==> config.mk <==
export PLATFORM = ihp-sg13g2
export DESIGN_NAME = pipeline_hazard_ctrl
export DESIGN_NICKNAME = d
export VERILOG_FILES = /design/src/rtl/pipe_ctrl_pkg.sv /design/src/rtl/hazard_fwd_unit.sv /design/src/rtl/pipeline_hazard_ctrl.sv
export SDC_FILE = /design/constraint.sdc
export NUM_CORES = 1
export LEC_CHECK = 0
export BUFFER_PORTS_ARGS = -buffer_cell sg13g2_buf_2
export CORE_ASPECT_RATIO = 2
export CORE_UTILIZATION = 51
export DETAILED_ROUTE_END_ITERATION = 10
export MAX_ROUTING_LAYER = Metal4
export PLACE_DENSITY = 0.74
export SYNTH_ARGS = -nofsm -noshare
export SYNTH_HDL_FRONTEND = slang
export SYNTH_SLANG_ARGS = --single-unit
==> constraint.sdc <==
create_clock -name clk -period 1 [get_ports clk]
set_input_delay 0.2 -clock clk [delete_from_list [all_inputs] [get_ports clk]]
set_output_delay 0.2 -clock clk [all_outputs]
set_load 0.02 [all_outputs]
==> src/rtl/pipe_ctrl_pkg.sv <==
`default_nettype none
// ============================================================================
// Module      : pipe_ctrl_pkg
// Description : Shared types and constants for the pipeline hazard controller.
//               - Data-memory FSM state encoding.
//               - EX operand forwarding select codes.
//               - Scoreboard entry layout.
//               - Helper that tests whether an entry writes a given register.
// Revision    : 1.0  initial release
// ============================================================================
package pipe_ctrl_pkg;

  // Register-index width held in every scoreboard entry. The top-level
  // REG_AW port width is cast into this field width.
  localparam int unsigned SB_AW = 5;

  typedef enum logic [1:0] {
    ST_RUN  = 2'd0,
    ST_WAIT = 2'd1,
    ST_ERR  = 2'd2
  } state_e;

  localparam logic [1:0] FWD_REG = 2'b00;
  localparam logic [1:0] FWD_MEM = 2'b01;
  localparam logic [1:0] FWD_WB  = 2'b10;

  typedef struct packed {
    logic             valid;
    logic [SB_AW-1:0] rs1;
    logic [SB_AW-1:0] rs2;
    logic             use1;
    logic             use2;
    logic [SB_AW-1:0] rd;
    logic             reg_write;
    logic             mem_read;
    logic             mem_write;
  } sb_entry_t;

  // True when entry e will write register idx. x0 never counts as a write.
  function automatic logic writes_reg(input sb_entry_t e, input logic [SB_AW-1:0] idx);
    return e.valid & e.reg_write & (e.rd != '0) & (e.rd == idx);
  endfunction

endpackage
`default_nettype wire

==> src/rtl/hazard_fwd_unit.sv <==
`default_nettype none
// ============================================================================
// Module      : hazard_fwd_unit
// Description : Purely combinational forwarding select and load-use detect.
// Ports       : ex_e/mem_e/wb_e  - scoreboard entries of the EX/MEM/WB stages
//               id_valid         - ID holds a real instruction
//               id_rs1/id_rs2    - ID source indices
//               id_use_rs1/2     - ID actually reads the source
//               fwd_a/fwd_b      - EX operand selects (REG/MEM/WB)
//               load_use         - ID needs the result of the load now in EX
// Revision    : 1.0  initial release
// ============================================================================
module hazard_fwd_unit
  import pipe_ctrl_pkg::*;
(
  input  sb_entry_t        ex_e,
  input  sb_entry_t        mem_e,
  input  sb_entry_t        wb_e,
  input  logic             id_valid,
  input  logic [SB_AW-1:0] id_rs1,
  input  logic [SB_AW-1:0] id_rs2,
  input  logic             id_use_rs1,
  input  logic             id_use_rs2,
  output logic [1:0]       fwd_a,
  output logic [1:0]       fwd_b,
  output logic             load_use
);

  logic ld_in_ex;

  // Fields not needed for forwarding or load-use matching.
  logic w_unused;
  assign w_unused = ^{ex_e.reg_write, ex_e.mem_write,
                      mem_e.rs1, mem_e.rs2, mem_e.use1, mem_e.use2,
                      mem_e.mem_read, mem_e.mem_write,
                      wb_e.rs1, wb_e.rs2, wb_e.use1, wb_e.use2,
                      wb_e.mem_read, wb_e.mem_write};

  always_comb begin
    fwd_a = FWD_REG;
    fwd_b = FWD_REG;

    // The younger producer (MEM) holds the newer value, so it is tested first.
    if (ex_e.use1 && writes_reg(mem_e, ex_e.rs1)) begin
      fwd_a = FWD_MEM;
    end else if (ex_e.use1 && writes_reg(wb_e, ex_e.rs1)) begin
      fwd_a = FWD_WB;
    end

    if (ex_e.use2 && writes_reg(mem_e, ex_e.rs2)) begin
      fwd_b = FWD_MEM;
    end else if (ex_e.use2 && writes_reg(wb_e, ex_e.rs2)) begin
      fwd_b = FWD_WB;
    end

    // A load result is only available after MEM, so an ID reader of it
    // must wait one cycle. x0 is excluded.
    ld_in_ex = ex_e.valid & ex_e.mem_read & (ex_e.rd != '0);
    load_use = id_valid & ld_in_ex &
               ((id_use_rs1 & (id_rs1 == ex_e.rd)) |
                (id_use_rs2 & (id_rs2 == ex_e.rd)));
  end

endmodule
`default_nettype wire

==> src/rtl/pipeline_hazard_ctrl.sv <==
`default_nettype none
// ============================================================================
// Module      : pipeline_hazard_ctrl
// Description : Central sequencer for a 5-stage RISC-V pipeline. Keeps a
//               registered scoreboard of the EX/MEM/WB occupants and drives
//               stage enables/flushes, load-use bubbles, redirect kills, EX
//               forwarding selects and the data-memory req/ack wait FSM.
// Ports       : clk, rst (sync, active high)
//               id_*            - decoded ID-stage instruction fields
//               ex_redirect     - EX resolved a taken branch/jump
//               dmem_ack        - data memory completes the current access
//               *_en            - stage register enables
//               if_id_flush, id_ex_flush - load a bubble into the stage reg
//               fwd_a, fwd_b    - EX operand selects (00 reg, 01 MEM, 10 WB)
//               dmem_req        - MEM occupant requests data memory
//               mem_err         - sticky data-memory timeout
//               stall_cycles, flush_events - present only with HAZ_PERF_CNT_EN
// Options     : HAZ_PERF_CNT_EN adds the two 32-bit performance counters.
// Revision    : 1.0  initial release
// ============================================================================
module pipeline_hazard_ctrl
  import pipe_ctrl_pkg::*;
#(
  parameter int unsigned REG_AW     = 5,
  parameter int unsigned MEM_TO_MAX = 15
) (
  input  logic              clk,
  input  logic              rst,
  input  logic              id_valid,
  input  logic [REG_AW-1:0] id_rs1,
  input  logic [REG_AW-1:0] id_rs2,
  input  logic              id_use_rs1,
  input  logic              id_use_rs2,
  input  logic [REG_AW-1:0] id_rd,
  input  logic              id_reg_write,
  input  logic              id_mem_read,
  input  logic              id_mem_write,
  input  logic              ex_redirect,
  input  logic              dmem_ack,
  output logic              pc_en,
  output logic              if_id_en,
  output logic              id_ex_en,
  output logic              ex_mem_en,
  output logic              mem_wb_en,
  output logic              if_id_flush,
  output logic              id_ex_flush,
  output logic [1:0]        fwd_a,
  output logic [1:0]        fwd_b,
  output logic              dmem_req,
  output logic              mem_err
`ifdef HAZ_PERF_CNT_EN
  ,
  output logic [31:0]       stall_cycles,
  output logic [31:0]       flush_events
`endif
);

  sb_entry_t ex_q,  ex_d;
  sb_entry_t mem_q, mem_d;
  sb_entry_t wb_q,  wb_d;
  state_e    state_q, state_d;
  logic [7:0] cnt_q, cnt_d;

  logic [7:0]       cnt_inc;
  logic             mem_access;
  logic             req_raw;
  logic             freeze;
  logic             redirect;
  logic             load_use;
  logic [1:0]       fwd_a_raw;
  logic [1:0]       fwd_b_raw;
  logic [SB_AW-1:0] id_rs1_w;
  logic [SB_AW-1:0] id_rs2_w;
  logic [SB_AW-1:0] id_rd_w;

  assign id_rs1_w = SB_AW'(id_rs1);
  assign id_rs2_w = SB_AW'(id_rs2);
  assign id_rd_w  = SB_AW'(id_rd);

  hazard_fwd_unit u_hazard_fwd (
    .ex_e       (ex_q),
    .mem_e      (mem_q),
    .wb_e       (wb_q),
    .id_valid   (id_valid),
    .id_rs1     (id_rs1_w),
    .id_rs2     (id_rs2_w),
    .id_use_rs1 (id_use_rs1),
    .id_use_rs2 (id_use_rs2),
    .fwd_a      (fwd_a_raw),
    .fwd_b      (fwd_b_raw),
    .load_use   (load_use)
  );

  // --------------------------------------------------------------------------
  // Memory wait FSM and stage control
  // --------------------------------------------------------------------------
  always_comb begin
    state_d    = state_q;
    cnt_d      = cnt_q;
    cnt_inc    = cnt_q + 8'd1;
    freeze     = 1'b0;
    mem_access = mem_q.valid & (mem_q.mem_read | mem_q.mem_write);
    req_raw    = ((state_q == ST_RUN) & mem_access) | (state_q == ST_WAIT);
    redirect   = ex_redirect & ex_q.valid;

    unique case (state_q)
      ST_RUN: begin
        // A same-cycle ack is a zero-wait access; only a miss freezes.
        if (req_raw && !dmem_ack) begin
          freeze  = 1'b1;
          state_d = ST_WAIT;
          cnt_d   = 8'd0;
        end
      end
      ST_WAIT: begin
        if (dmem_ack) begin
          // The pipeline advances in the ack cycle itself.
          state_d = ST_RUN;
          cnt_d   = 8'd0;
        end else begin
          freeze = 1'b1;
          cnt_d  = cnt_inc;
          if (cnt_inc == 8'(MEM_TO_MAX)) begin
            state_d = ST_ERR;
          end
        end
      end
      ST_ERR: begin
        freeze = 1'b1;
      end
      default: begin
        freeze  = 1'b1;
        state_d = ST_RUN;
      end
    endcase

    pc_en       = 1'b1;
    if_id_en    = 1'b1;
    id_ex_en    = 1'b1;
    ex_mem_en   = 1'b1;
    mem_wb_en   = 1'b1;
    if_id_flush = 1'b0;
    id_ex_flush = 1'b0;
    dmem_req    = req_raw;
    fwd_a       = fwd_a_raw;
    fwd_b       = fwd_b_raw;

    if (rst) begin
      pc_en       = 1'b0;
      if_id_en    = 1'b0;
      id_ex_en    = 1'b0;
      ex_mem_en   = 1'b0;
      mem_wb_en   = 1'b0;
      if_id_flush = 1'b1;
      id_ex_flush = 1'b1;
      dmem_req    = 1'b0;
      fwd_a       = FWD_REG;
      fwd_b       = FWD_REG;
    end else if (freeze) begin
      pc_en     = 1'b0;
      if_id_en  = 1'b0;
      id_ex_en  = 1'b0;
      ex_mem_en = 1'b0;
      mem_wb_en = 1'b0;
    end else if (redirect) begin
      // Kill the two younger instructions in IF/ID and ID/EX.
      if_id_flush = 1'b1;
      id_ex_flush = 1'b1;
    end else if (load_use) begin
      // Hold IF and ID, push one bubble into EX.
      pc_en       = 1'b0;
      if_id_en    = 1'b0;
      id_ex_flush = 1'b1;
    end

    // Scoreboard shifts with the stage register enables.
    ex_d  = ex_q;
    mem_d = mem_q;
    wb_d  = wb_q;
    if (id_ex_en) begin
      ex_d.valid     = id_valid & ~id_ex_flush;
      ex_d.rs1       = id_rs1_w;
      ex_d.rs2       = id_rs2_w;
      ex_d.use1      = id_use_rs1;
      ex_d.use2      = id_use_rs2;
      ex_d.rd        = id_rd_w;
      ex_d.reg_write = id_reg_write;
      ex_d.mem_read  = id_mem_read;
      ex_d.mem_write = id_mem_write;
    end
    if (ex_mem_en) begin
      mem_d = ex_q;
    end
    if (mem_wb_en) begin
      wb_d = mem_q;
    end
  end

  assign mem_err = (state_q == ST_ERR);

  always_ff @(posedge clk) begin
    if (rst) begin
      ex_q    <= '0;
      mem_q   <= '0;
      wb_q    <= '0;
      state_q <= ST_RUN;
      cnt_q   <= 8'd0;
    end else begin
      ex_q    <= ex_d;
      mem_q   <= mem_d;
      wb_q    <= wb_d;
      state_q <= state_d;
      cnt_q   <= cnt_d;
    end
  end

`ifdef HAZ_PERF_CNT_EN
  // --------------------------------------------------------------------------
  // Performance counters (wrap naturally at 2^32)
  // --------------------------------------------------------------------------
  logic [31:0] stall_q, stall_d;
  logic [31:0] flush_q, flush_d;

  always_comb begin
    stall_d = stall_q;
    flush_d = flush_q;
    if (!pc_en) begin
      stall_d = stall_q + 32'd1;
    end
    if (!freeze && redirect) begin
      flush_d = flush_q + 32'd1;
    end
  end

  always_ff @(posedge clk) begin
    if (rst) begin
      stall_q <= 32'd0;
      flush_q <= 32'd0;
    end else begin
      stall_q <= stall_d;
      flush_q <= flush_d;
    end
  end

  assign stall_cycles = stall_q;
  assign flush_events = flush_q;
`endif

endmodule
`default_nettype wire

# [Word level (Yosys, flattened, before mapping)]
# Cells that the tools add are included.
[totals] register_bits=47 latchBits=0 ram_bits=0 mem_bits_ro=0 input_bits=25 output_inout_bits=13 word_cells=97 memories=0
[classes] addsub=1 multipliers=0 div_mod_pow=0 magnitude_cmp=0 n_eq_ne=11 n_shift=0 n_mux=30 bitwise_logic=23 n_reduce_logical=13
[ops] cell="$eq A5 B5 Y1" n=6
[ops] cell="$and A1 B1 Y1" n=18
[ops] cell="$mux W2" n=9
[ops] cell="$mux W1" n=16
[ops] cell="$mux W8" n=2
[ops] cell="$pmux W8 S2" n=1
[ops] cell="$reduce_bool A5 Y1" n=3
[ops] cell="$add A8 B1 Y8 const B" n=1
[ops] cell="$eq A8 B4 Y1 const B" n=1
[ops] cell="$pmux W2 S3" n=1
[ops] cell="$logic_and A1 B1 Y1" n=5
[ops] cell="$ne A3 B2 Y1 const B" n=1
[ops] cell="$or A1 B1 Y1" n=3
[ops] cell="$reduce_and A3 Y1" n=1
[ops] cell="$eq A2 B1 Y1 const B" n=1
[ops] cell="$eq A2 B2 Y1 const B" n=1
[ops] cell="$logic_not A2 Y1" n=1
[ops] cell="$ne A2 B1 Y1 const B" n=1
[ops] cell="$not A1 Y1" n=2
[ops] cell="$pmux W1 S2" n=1
[ops] cell="$reduce_and A2 Y1" n=1
[ops] cell="$reduce_bool A2 Y1" n=1
[ops] cell="$logic_not A1 Y1" n=1

# [Depth between registers and ports, before layout]
# Gate-level depths: netlist (run 1).
[logic_depth] ltp_word=11 ltp_mapped=6 ltp_nobuf=5

# [Modules after synthesis]
# Synthesis (run 1) repeated with hierarchy kept, for this count alone.
[hier_totals] hier_cells=421 area_unflattened_um2=7333.8
[modules_own_cells] mod="pipeline_hazard_ctrl" instances=1 cells_each=365 area_per_inst_um2=6644.3 seq_area_each_um2=3576.2
[modules_own_cells] mod="hazard_fwd_unit" instances=1 cells_each=56 area_per_inst_um2=689.5 seq_area_each_um2=0.0

# [Worst setup path before layout (run 1)]
# No wires, ideal clock.
[synth_path] path_type="register to output" from="reg mem_q[0] (netlist bit)" to="out pc_en" t_arrival_ns=1.163 required_time_ns=0.800 setup_slack_ns=-0.363 stages_incl_launch_ff=7 path_buffers=2 path_cell_list="dfrbpq_1 > o21ai_1 > a21oi_2 > buf_4 > nor2_1 > nor2b_1 > buf_1"
[synth_between] elab_chain_len=9
[synth_lines] element="from (decl)" line="pipeline_hazard_ctrl.sv:59" text="sb_entry_t mem_q, mem_d;"
[synth_lines] element="from (signal assigned)" line="pipeline_hazard_ctrl.sv:210" text="mem_q <= mem_d;"
[synth_lines] element="$or A1 B1 Y1" line="pipeline_hazard_ctrl.sv:102" text="mem_access = mem_q.valid & (mem_q.mem_read | mem_q.mem_write);"
[synth_lines] element="$and A1 B1 Y1" line="pipeline_hazard_ctrl.sv:102"
[synth_lines] element="$and A1 B1 Y1" line="pipeline_hazard_ctrl.sv:103" text="req_raw = ((state_q == ST_RUN) & mem_access) | (state_q == ST_WAIT);"
[synth_lines] element="$or A1 B1 Y1" line="pipeline_hazard_ctrl.sv:103"
[synth_lines] element="$logic_and A1 B1 Y1" line="pipeline_hazard_ctrl.sv:109" text="if (req_raw && !dmem_ack) begin"
[synth_lines] element="$mux W1" line="pipeline_hazard_ctrl.sv:109"
[synth_lines] element="$pmux W1 S2" line="pipeline_hazard_ctrl.sv:106" text="unique case (state_q)"
[synth_lines] element="$mux W1 (2 in a row)"
[synth_lines] element="to (decl)" line="pipeline_hazard_ctrl.sv:40" text="output logic pc_en,"
# No other way between the ends.

# [Final worst setup path (run 1)]
[layout_path] from="reg ex_q[5] (netlist bit)" to="out pc_en"
[layout_between] elab_chain_len=8 elab_cells_between_ends=13 cone_classes="2 x eq/ne; 4 x mux; 6 x bitwise; 1 x reduce/logical"
[layout_lines] element="from (decl)" line="pipeline_hazard_ctrl.sv:58" text="sb_entry_t ex_q, ex_d;"
[layout_lines] element="from (signal assigned)" line="pipeline_hazard_ctrl.sv:203" text="ex_q <= '0;"
[layout_lines] element="from (signal assigned)" line="pipeline_hazard_ctrl.sv:209" text="ex_q <= ex_d;"
[layout_lines] element="$eq A5 B5 Y1, or another cell as far along" line="hazard_fwd_unit.sv:60" text="((id_use_rs1 & (id_rs1 == ex_e.rd)) |"
[layout_lines] element="$and A1 B1 Y1, on equally long branches" line="hazard_fwd_unit.sv:60, hazard_fwd_unit.sv:58, hazard_fwd_unit.sv:61"
[layout_lines] element="$or A1 B1 Y1 or $and A1 B1 Y1 (tied branches)" line="hazard_fwd_unit.sv:60, hazard_fwd_unit.sv:59"
[layout_lines] element="$and A1 B1 Y1 *" line="hazard_fwd_unit.sv:59" text="load_use = id_valid & ld_in_ex &"
[layout_lines] element="$mux W1 *" line="pipeline_hazard_ctrl.sv:169" text="end else if (load_use) begin"
[layout_lines] element="$mux W1 *" line="pipeline_hazard_ctrl.sv:165" text="end else if (redirect) begin"
[layout_lines] element="$mux W1 *" line="pipeline_hazard_ctrl.sv:159" text="end else if (freeze) begin"
[layout_lines] element="$mux W1 *" line="pipeline_hazard_ctrl.sv:148" text="if (rst) begin"
# Every way passes the cells marked *; elsewhere a longest branch is shown, timed or not.

==> out/metrics.yaml, run 1 <==
drive_gt1_share_pct: 40.8
io_pins: 38
drt_iter0_drc: 217
cts.clk_slew.worst_paths_ns: 0.05
crit_arrival_ns: 1.22
ff2ff_setup_slack_ns: -0.24
route.detailed.drc: 0
synth_top_area_share_pct: 48.4
post-route-min-period_ns: 1.42
path_class: "flip-flop to primary output"
clk_latency_ns: 0.22
drt.antenna.violating_nets: 0
hold_class: "input pin to flip-flop"
instances_no_fill: 495
clockRootBuffer: "buf_4"
cp_cell_sequence: "buf_1 -> nor4_2 -> nand2b_1 -> nand4_1 -> buf_2 -> nor3_2 -> nor2b_2 -> buf_2"
yosys_most_used_dff: "dfrbpq_1"
dpl.hpwl_mm: 7.48
yosysMostFrequentCell: "nand2_1"
grt_max_degree: 9
violations: "setup timing"
yosys.area.top_type: "dfrbpq_1"
port_buffers: 37
power.density_nw_per_um2: 522
p_leak_nw: 164
crit_fanout: 5
grt_setup_unrepaired: "yes"
antenna_cells: 0
floorplan.die_area_um2: 17700
grt_pass1_wl_mm: 15.9
postLayoutCellArea_um2: 7430
route.vias.total: 2849
whs_ns: 0.137
place_congestion: 0.609
outcome: "finished, violations left"
synthCells: 307
areaGrowthSynthToFinish_pct: 56.1
hold_viol_final: 0
finClkSkew_ns: 0.00810
cp-start-kind: "flip-flop"
final.period_utilization_pct: 142
synth_area_leaders: "dfrbpq_1 48%, nand2_1 12%, a21oi_1 9.1%"
timing.max_cap.violations: 0
coreArea_um2: 8950
syn_area_per_cell_um2: 15.5
grt_pass1_vias: 2547
viasPerCell: 5.76
nNetsFinal: 521
critPathRequiredTime_ns: 0.80
worstMarginPinSlew_ns: 0.224
synth_cell_types: 28
start_util_pct: 53.2
cts_made_buffers: 9
yosysSeqAreaShare_pct: 48.4
synthTopCellsByCount: "77 x nand2_1, 48 x a21oi_1, 47 x dfrbpq_1"
rr_worst_depth: 14
cts_sinks: 47
ir_worst_vdd_mv: 4.66
cts_tree: "built"
worst_path_max_delay_cell: "dfrbpq_2"
p_total_w: 0.00388
r2r_start: "mem_q[1]"
final.setup.worst_slack_ns: -0.423
wl_metal4_um: 958
taps: 0
fanout_violations: 0
overflow: 0
cpPeakStageDelay_ns: 0.21
dp_cells: 457
first_pass_iters: 4
fmax_ghz: 0.703
wirelength_metal2_mm: 7.17
yosys_warnings: 1
wl_per_cell_um: 24.1
drv_slew: 0
setup_viol: 57
antenna_found_initial: 0
endpoint: "pc_en"
die_x_um: 103
die_y_um: 172
slew_headroom_pct: 91.1
cpMostUsedCell: "buf_2"
post-place-ws_ns: -0.286
ctsLongestPathBuffers: 2
cts_hold_buf: 0
metal3WireLength_mm: 3.83
crit_start: "ex_q[5]"
grt_use_total_pct: 11.4
ys_seq_elements: 47
worstSetupEndpointType: "primary output"
dpl-instance-area_um2: 5950
rows: 35
routed_wl_mm: 12.0
timing.rr.end: "mem_q[1]"
htreeDepth: 3
netlist_area_um2: 4760
per-stage QoR:
step	utilization (%)	TNS (ns)
floorplan	-	-0.317
global placement	66.5	-1.64
detailed placement	66.5	-2.14
CTS	73.4	-4.46
global route	83.0	-14.81
finish	83.0	-9.59
sequential cells by signal, indices dropped and copies added, names as in the netlist:
signal / cells
mem_q: 9
state_q: 2
cnt_q: 8
wb_q: 7
ex_q: 21
routing by layer:
| layer | vias to the layer above | GRT usage (%) | part of all wire [%] |
|---|---|---|---|
| Metal1 | 1406 | - | - |
| Metal2 | 1319 | 25.3 | 60 |
| Metal5 | - | - | 0 |
| Metal4 | 0 | 0.364 | 8.0 |
| Metal3 | 124 | 9.37 | 32 |
worst max-delay path, delay by kind of cell, from the launching register on:
family	cells	cell delay (ns)
AND/OR/NAND/NOR	5	0.46
flip-flops	1	0.21
buffers and inverters	3	0.32
area by class of cell:
type                    instances  area (um2)
multi-input cells             237        2710
flip-flops and latches         47        2340
repair buffers                150        1890
fillers                       323        1520
tie cells                      47         341
clock buffers                   9         131
inverters                       4        23.6
clock inverters                 1        5.44
layout by cell type, fill, tap and decap left out, drive strengths merged:
cell	netlist	routed
or2	1	1
nand4	8	8
nor4	10	10
buf	18	159
a22oi	2	2
inv	4	5
a21oi	49	49
nand2b	2	2
o21ai	10	10
nand3b	3	3
tiehi	1	47
and4	1	1
nand2	77	77
dfrbpq	47	47
a21o	2	2
xnor2	6	6
nand3	1	1
or4	1	1
nor2b	7	7
nor3	7	7
and2	7	7
xor2	25	25
nor2	18	18
worst min path at each step:
stage / slack [ns] / startpoint / cells after the start / end
6_report: 0.14 / rst / 2 / cnt_q[3]
5_1_grt: 0.12 / id_reg_write / 3 / ex_q[2]
4_1_cts: 0.12 / rst / 2 / cnt_q[3]
3_5_place_dp: 0.29 / ex_q[0] / 2 / mem_q[0]
3_3_place_gp: 0.28 / ex_q[0] / 2 / mem_q[0]
2_1_floorplan: 0.27 / ex_q[0] / 2 / mem_q[0]
kinds of logic after synthesis:
group | Yosys count | synth area share (%)
buf+inv | 22 | 4.76
compound gates | 63 | 12.3
other cells | 1 | 0.152
xor+xnor | 31 | 9.45
simple gates | 143 | 24.9
flops | 47 | 48.4
what timing repair did:
action / 4_1_cts / 5_1_grt
endpoints found under the setup margin: 44 / 60
resized for setup: 63 / 108
pin swaps: 23 / 56
setup buffers: 18 / 35
where the power goes:
part	internal (W)	switching, W	total (W)
clock	0.000335	0.000412	0.000746
combinational	0.000235	0.000232	0.000467
sequential	0.00262	0.0000474	0.00267
Power figures use the tool's default switching activity.
==> run 2, diff against run 1 <==
--- a/config.mk
+++ b/config.mk
@@ -10,7 +10,7 @@
 export CORE_UTILIZATION = 51
 export DETAILED_ROUTE_END_ITERATION = 10
 export MAX_ROUTING_LAYER = Metal4
-export PLACE_DENSITY = 0.74
+export PLACE_DENSITY = 0.71
 export SYNTH_ARGS = -nofsm -noshare
 export SYNTH_HDL_FRONTEND = slang
 export SYNTH_SLANG_ARGS = --single-unit
==> constraint.sdc (replaced) <==
create_clock -name clk -period 1.6 [get_ports clk]
set_input_delay 0.32 -clock clk [delete_from_list [all_inputs] [get_ports clk]]
set_output_delay 0.32 -clock clk [all_outputs]
set_load 0.02 [all_outputs]
==> out/metrics.yaml, run 2 (same netlist as run 1, synthesis figures left out) <==
largest_reg_flops: 21  # unchanged
top_register: "ex_q"
clk_latency_ns: 0.23  # about the same
antenna_cells: 0  # unchanged
hold_path.startpoint: "id_rd[4]"
top_regs: "ex_q (21), mem_q (9), cnt_q (8)"
clkPwrFrac_pct: 19.9  # +0.7 points
cts_tree: "built"
postLayoutCellArea_um2: 5610  # -25%
dpl.hpwl_mm: 7.00  # -6.4%
start_util_pct: 53.2  # unchanged
p_sw_w: 0.000367  # -47%
areaGrowthSynthToFinish_pct: 17.8
die_x_um: 103  # unchanged
drv_slew: 0  # unchanged
r2r_start: "mem_q[1]"
worstSetupEndpointType: "primary output"
cp-start-kind: "flip-flop"
first_pass_iters: 4  # unchanged
swShare_pct: 16.1  # -1.8 points
setup_viol: 0  # -100%
ctsLongestPathBuffers: 2  # unchanged
rows: 35  # unchanged
wl_per_cell_um: 21.0  # -13%
worstMarginPinSlew_ns: 0.434  # +0.210 ns
die_y_um: 172  # unchanged
dpl-instance-area_um2: 5370  # -9.8%
drt_iter0_drc: 136  # -37%
cts_sinks: 47  # unchanged
final_cell_mix: "77 x nand2_1, 48 x a21oi_1, 47 x tiehi"
combPwrFrac_pct: 7.2  # -4.8 points
power.density_nw_per_um2: 407  # -22%
htreeDepth: 3  # unchanged
path_class: "flip-flop to primary output"
cts_made_buffers: 9  # unchanged
finClkSkew_ns: 0.00667  # -0.00143 ns
instances_no_fill: 409  # -17%
drt.antenna.violating_nets: 0  # unchanged
floorplan.die_area_um2: 17700  # unchanged
outcome: "completed"
hold_class: "input pin to flip-flop"
cts_hold_buf: 0  # unchanged
grt_use_total_pct: 10.2  # -1.3 points
antenna_found_initial: 0  # unchanged
fmax_ghz: 0.662
coreArea_um2: 8950  # unchanged
io_pins: 38  # unchanged
slew_headroom_pct: 82.7  # -8.4 points
final.period_utilization_pct: 94.5
crit_fanout: 5  # unchanged
cts.clk_slew.worst_paths_ns: 0.05  # about the same
port_buffers: 37  # unchanged
route.detailed.drc: 0  # unchanged
hold_viol_final: 0  # unchanged
nNetsFinal: 435  # -17%
dp_cells: 392  # -14%
seqPwrFrac_pct: 72.9  # +4.2 points
taps: 0  # unchanged
grt_pass1_wl_mm: 13.9  # -13%
crit_arrival_ns: 1.19  # -0.03 ns
drive_gt1_share_pct: 13.9  # -27 points
ir_worst_vdd_mv: 4.86  # +4.3%
p_leak_nw: 225  # +38%
routed_wl_mm: 8.61  # -28%
viasPerCell: 5.60  # -2.8%
timing.max_cap.violations: 0  # unchanged
final_common_cell: "nand2_1"
clockRootBuffer: "buf_4"
grt_max_degree: 9  # unchanged
grt_pass1_vias: 2244  # -12%
fillCellCount: 512  # +59%
route.vias.total: 2289  # -20%
crit_start: "ex_q[3]"
fanout_violations: 0  # unchanged
power.internal_w: 0.00192  # -40%
place_congestion: 0.588  # -3.5%
critPathRequiredTime_ns: 1.28  # +0.48 ns
post-route-min-period_ns: 1.51
overflow: 0  # unchanged
-- run 2: cell count changes in the layout (fill, tap and decap cells not counted), sizes merged --
cell  before  now
buf      159   73
-- run 2: worst max-delay path, cell delays in order (launching register included) --
cell and delay [ns]:
dfrbpq_2 0.22, xor2_1 0.12, nor4_2 0.15, a22oi_1 0.09
buf_4 0.10, nor3_1 0.10, or2_1 0.10, buf_2 0.09
-- run 2: per-stage QoR --
stage | TNS [ns] | power, W | hold slack, ns | util (%) | setup WS [ns]
floorplan | 0 | 0.00178 | 0.273 | - | 0.0585
global placement | 0 | 0.00183 | 0.280 | 60.0 | 0.115
detailed placement | 0 | 0.00184 | 0.288 | 60.0 | 0.102
CTS | 0 | 0.00229 | 0.250 | 61.7 | 0.0205
global route | -0.0167 | 0.00237 | 0.245 | 62.6 | -0.00702
finish | 0 | 0.00228 | 0.259 | 62.6 | 0.0886
-- run 2: worst paths after layout --
| kind | endpoint | slack (ns) | cells past startpoint |
|---|---|---|---|
| setup / recovery | id_ex_flush | 0.09 | 7 |
| hold / removal | ex_q[7] | 0.26 | 3 |
| setup reg to reg | ex_q[4] | 0.34 | 6 |
| hold reg to reg | mem_q[2] | 0.30 | 2 |
-- run 2: cell type report --
class / count / area [um2] / area share [%]
tie cells: 47 / 341 / 6.08
inverters: 4 / 21.8 / 0.388
clock buffers: 9 / 131 / 2.33
clock inverters: 1 / 5.44 / 0.0971
flip-flops and latches: 47 / 2310 / 41.2
multi-input cells: 237 / 2260 / 40.3
repair buffers: 64 / 539 / 9.61
-- run 2: timing repair --
action,in CTS,in global routing
setup buffers,1,6
gates resized for setup,1,7
pin swaps,1,5
setup endpoints to repair,1,5
-- run 2: layer usage --
metal / part of all wire, % / wire length [um] / track usage, % / vias up
Metal3: 36 / 3080 / 9.02 / 57
Metal2: 60 / 5180 / 21.7 / 1007
Metal1: - / - / - / 1225
Metal5: 0 / 0 / - / -
Metal4: 4.0 / 346 / 0.112 / 0
-- run 2: power by group through the flow --
stage,clock network (W),registers (W),logic (W)
5_1_grt,0.000518,0.00167,0.000185
2_1_floorplan,0,0.00167,0.000107
6_report,0.000454,0.00167,0.000165
3_3_place_gp,0,0.00168,0.000152
4_1_cts,0.000472,0.00166,0.000157
3_5_place_dp,0,0.00168,0.000155
==> run 3, diff against run 2 <==
==> constraint.sdc (replaced) <==
create_clock -name clk -period 1.9 [get_ports clk]
set_input_delay 0.38 -clock clk [delete_from_list [all_inputs] [get_ports clk]]
set_output_delay 0.38 -clock clk [all_outputs]
set_load 0.02 [all_outputs]
==> out/metrics.yaml, run 3 (same netlist as run 1, synthesis figures left out) <==
outcome: "completed"
worst_path_max_delay_cell: "dfrbpq_1"
postLayoutCellArea_um2: 5500  # -1.9%
crit_arrival_ns: 1.31  # +0.12 ns
ir_worst_vdd_mv: 7.38  # +52%
die_x_um: 103  # unchanged
nNetsFinal: 427  # -1.8%
hold_viol_final: 0  # unchanged
route.detailed.drc: 0  # unchanged
place_congestion: 0.593  # +0.87%
post_cts_resized: 0  # -1
grt_max_degree: 9  # unchanged
wl_metal4_um: 158  # -54%
crit_buf_inv: 1  # -1
critPathRequiredTime_ns: 1.52  # +0.24 ns
cts_setup_buffers: 0  # -1
holdPathStages: 2  # -1
areaGrowthSynthToFinish_pct: 15.5
htreeDepth: 3  # unchanged
cp_cell_sequence: "xor2_1 -> nor4_1 -> a22oi_1 -> nor3_1 -> or2_1 -> buf_2"
finClkSkew_ns: 0.00531  # -0.00137 ns
drive_gt1_share_pct: 12.0  # -2.0 points
worstMarginPinSlew_ns: 0.440  # +0.00573 ns
post-route-min-period_ns: 1.69
ctsLongestPathBuffers: 2  # unchanged
top_regs: "ex_q (21), mem_q (9), cnt_q (8)"
crit_fanout: 5  # unchanged
cts.clk_slew.worst_paths_ns: 0.04  # about the same
route.vias.total: 2225  # -2.8%
coreArea_um2: 8950  # unchanged
cts_sinks: 47  # unchanged
cts_made_buffers: 9  # unchanged
crit_family: "simple AND/OR/NAND/NOR gates"
wl_per_cell_um: 21.4  # +1.9%
path_class: "flip-flop to primary output"
port_buffers: 37  # unchanged
largest_reg_flops: 21  # unchanged
final_common_cell: "nand2_1"
hold_path.startpoint: "ex_q[0]"
grt_setup_unrepaired: "no"
dpl-instance-area_um2: 5360  # -0.13%
cts_hold_buf: 0  # unchanged
drv_slew: 0  # unchanged
setup_viol: 0  # unchanged
grt_pass1_vias: 2214  # -1.3%
clockRootBuffer: "buf_4"
fanout_violations: 0  # unchanged
drt.antenna.violating_nets: 0  # unchanged
dpl.hpwl_mm: 6.95  # -0.61%
first_pass_iters: 4  # unchanged
overflow: 0  # unchanged
top_layer: "Metal4"
grt_pass1_wl_mm: 14.1  # +1.0%
clk_latency_ns: 0.23  # about the same
grt_use_total_pct: 10.3  # +0.13 points
min_to: "mem_q[0]"
dp_cells: 391  # -0.26%
antenna_cells: 0  # unchanged
taps: 0  # unchanged
final_cell_mix: "77 x nand2_1, 48 x a21oi_1, 47 x dfrbpq_1, 47 x tiehi, 37 x buf_2"
metal3WireLength_mm: 3.03  # -1.6%
antenna_found_initial: 0  # unchanged
floorplan.die_area_um2: 17700  # unchanged
power.density_nw_per_um2: 347  # -15%
viasPerCell: 5.55  # -0.86%
instances_no_fill: 401  # -2.0%
r2r_start: "state_q[0]"
slew_headroom_pct: 82.5  # -0.23 points
die_y_um: 172  # unchanged
ff2ff_setup_slack_ns: 0.50  # +0.16 ns
start_util_pct: 53.2  # unchanged
rows: 35  # unchanged
rr_worst_depth: 7  # +1
final.period_utilization_pct: 89.0
hold_class: "flip-flop to flip-flop"
worstSetupEndpointType: "primary output"
io_pins: 38  # unchanged
drt_iter0_drc: 108  # -21%
cts_tree: "built"
p_leak_nw: 231  # +2.4%
routed_wl_mm: 8.60  # about the same
fmax_ghz: 0.592
timing.max_cap.violations: 0  # unchanged
top_register: "ex_q"
timing.rr.end: "ex_q[18]"
setup_tns_ns: 0  # unchanged
cpPeakStageDelay_ns: 0.24  # +0.02 ns
cp-start-kind: "flip-flop"
finish.utilization_pct: 61.4  # -1.2 points
wirelength_metal2_mm: 5.41  # +4.4%
[run 3: cell types whose count changed in the layout (fill, tap and decap cells not counted), sizes merged]
cell | before | now
buf | 73 | 65
[run 3: metal layers]
metal,vias up,GRT usage (%)
Metal1,1210,-
Metal2,976,22.3
Metal3,39,9.04
Metal4,0,0
Metal5,-,-
[run 3: worst max-delay path by stage]
stage	start	to	slack (ns)	depth (start not counted)
floorplan	dmem_ack	pc_en	0.24	6
global placement	id_rs2[1]	id_ex_flush	0.27	7
detailed placement	id_rs2[1]	id_ex_flush	0.26	7
CTS	ex_q[3]	id_ex_flush	0.20	6
global route	ex_q[3]	id_ex_flush	0.08	6
finish	ex_q[3]	id_ex_flush	0.21	6
[run 3: cell type report]
class,instances,area (um2)
clock inverter,1,5.44
clock buffer,9,131
timing repair buffer,56,474
inverter,4,21.8
tie,47,341
sequential,47,2300
fill,515,3450
multi-input combinational,237,2220
[run 3: worst reg2reg max path, stage delays in order (launching register included)]
cell	delay, ns
dfrbpq_1	0.27
nor2_1	0.10
a21oi_2	0.19
buf_1	0.20
buf_1	0.18
buf_1	0.17
nand2_1	0.08
a21oi_1	0.08
[run 3: stage by stage]
stage | hold slack [ns] | total power (W) | setup slack (ns)
detailed placement | 0.287 | 0.00155 | 0.264
global placement | 0.279 | 0.00154 | 0.275
CTS | 0.300 | 0.00192 | 0.199
floorplan | 0.273 | 0.00150 | 0.239
global route | 0.294 | 0.00199 | 0.0814
finish | 0.298 | 0.00191 | 0.209
[run 3: report_power, final]
part	switching [W]	internal [W]	total (W)
combinational	0.0000724	0.0000595	0.000132
clock	0.000202	0.000176	0.000378
sequential	0.0000271	0.00137	0.00140
total	0.000302	0.00161	0.00191
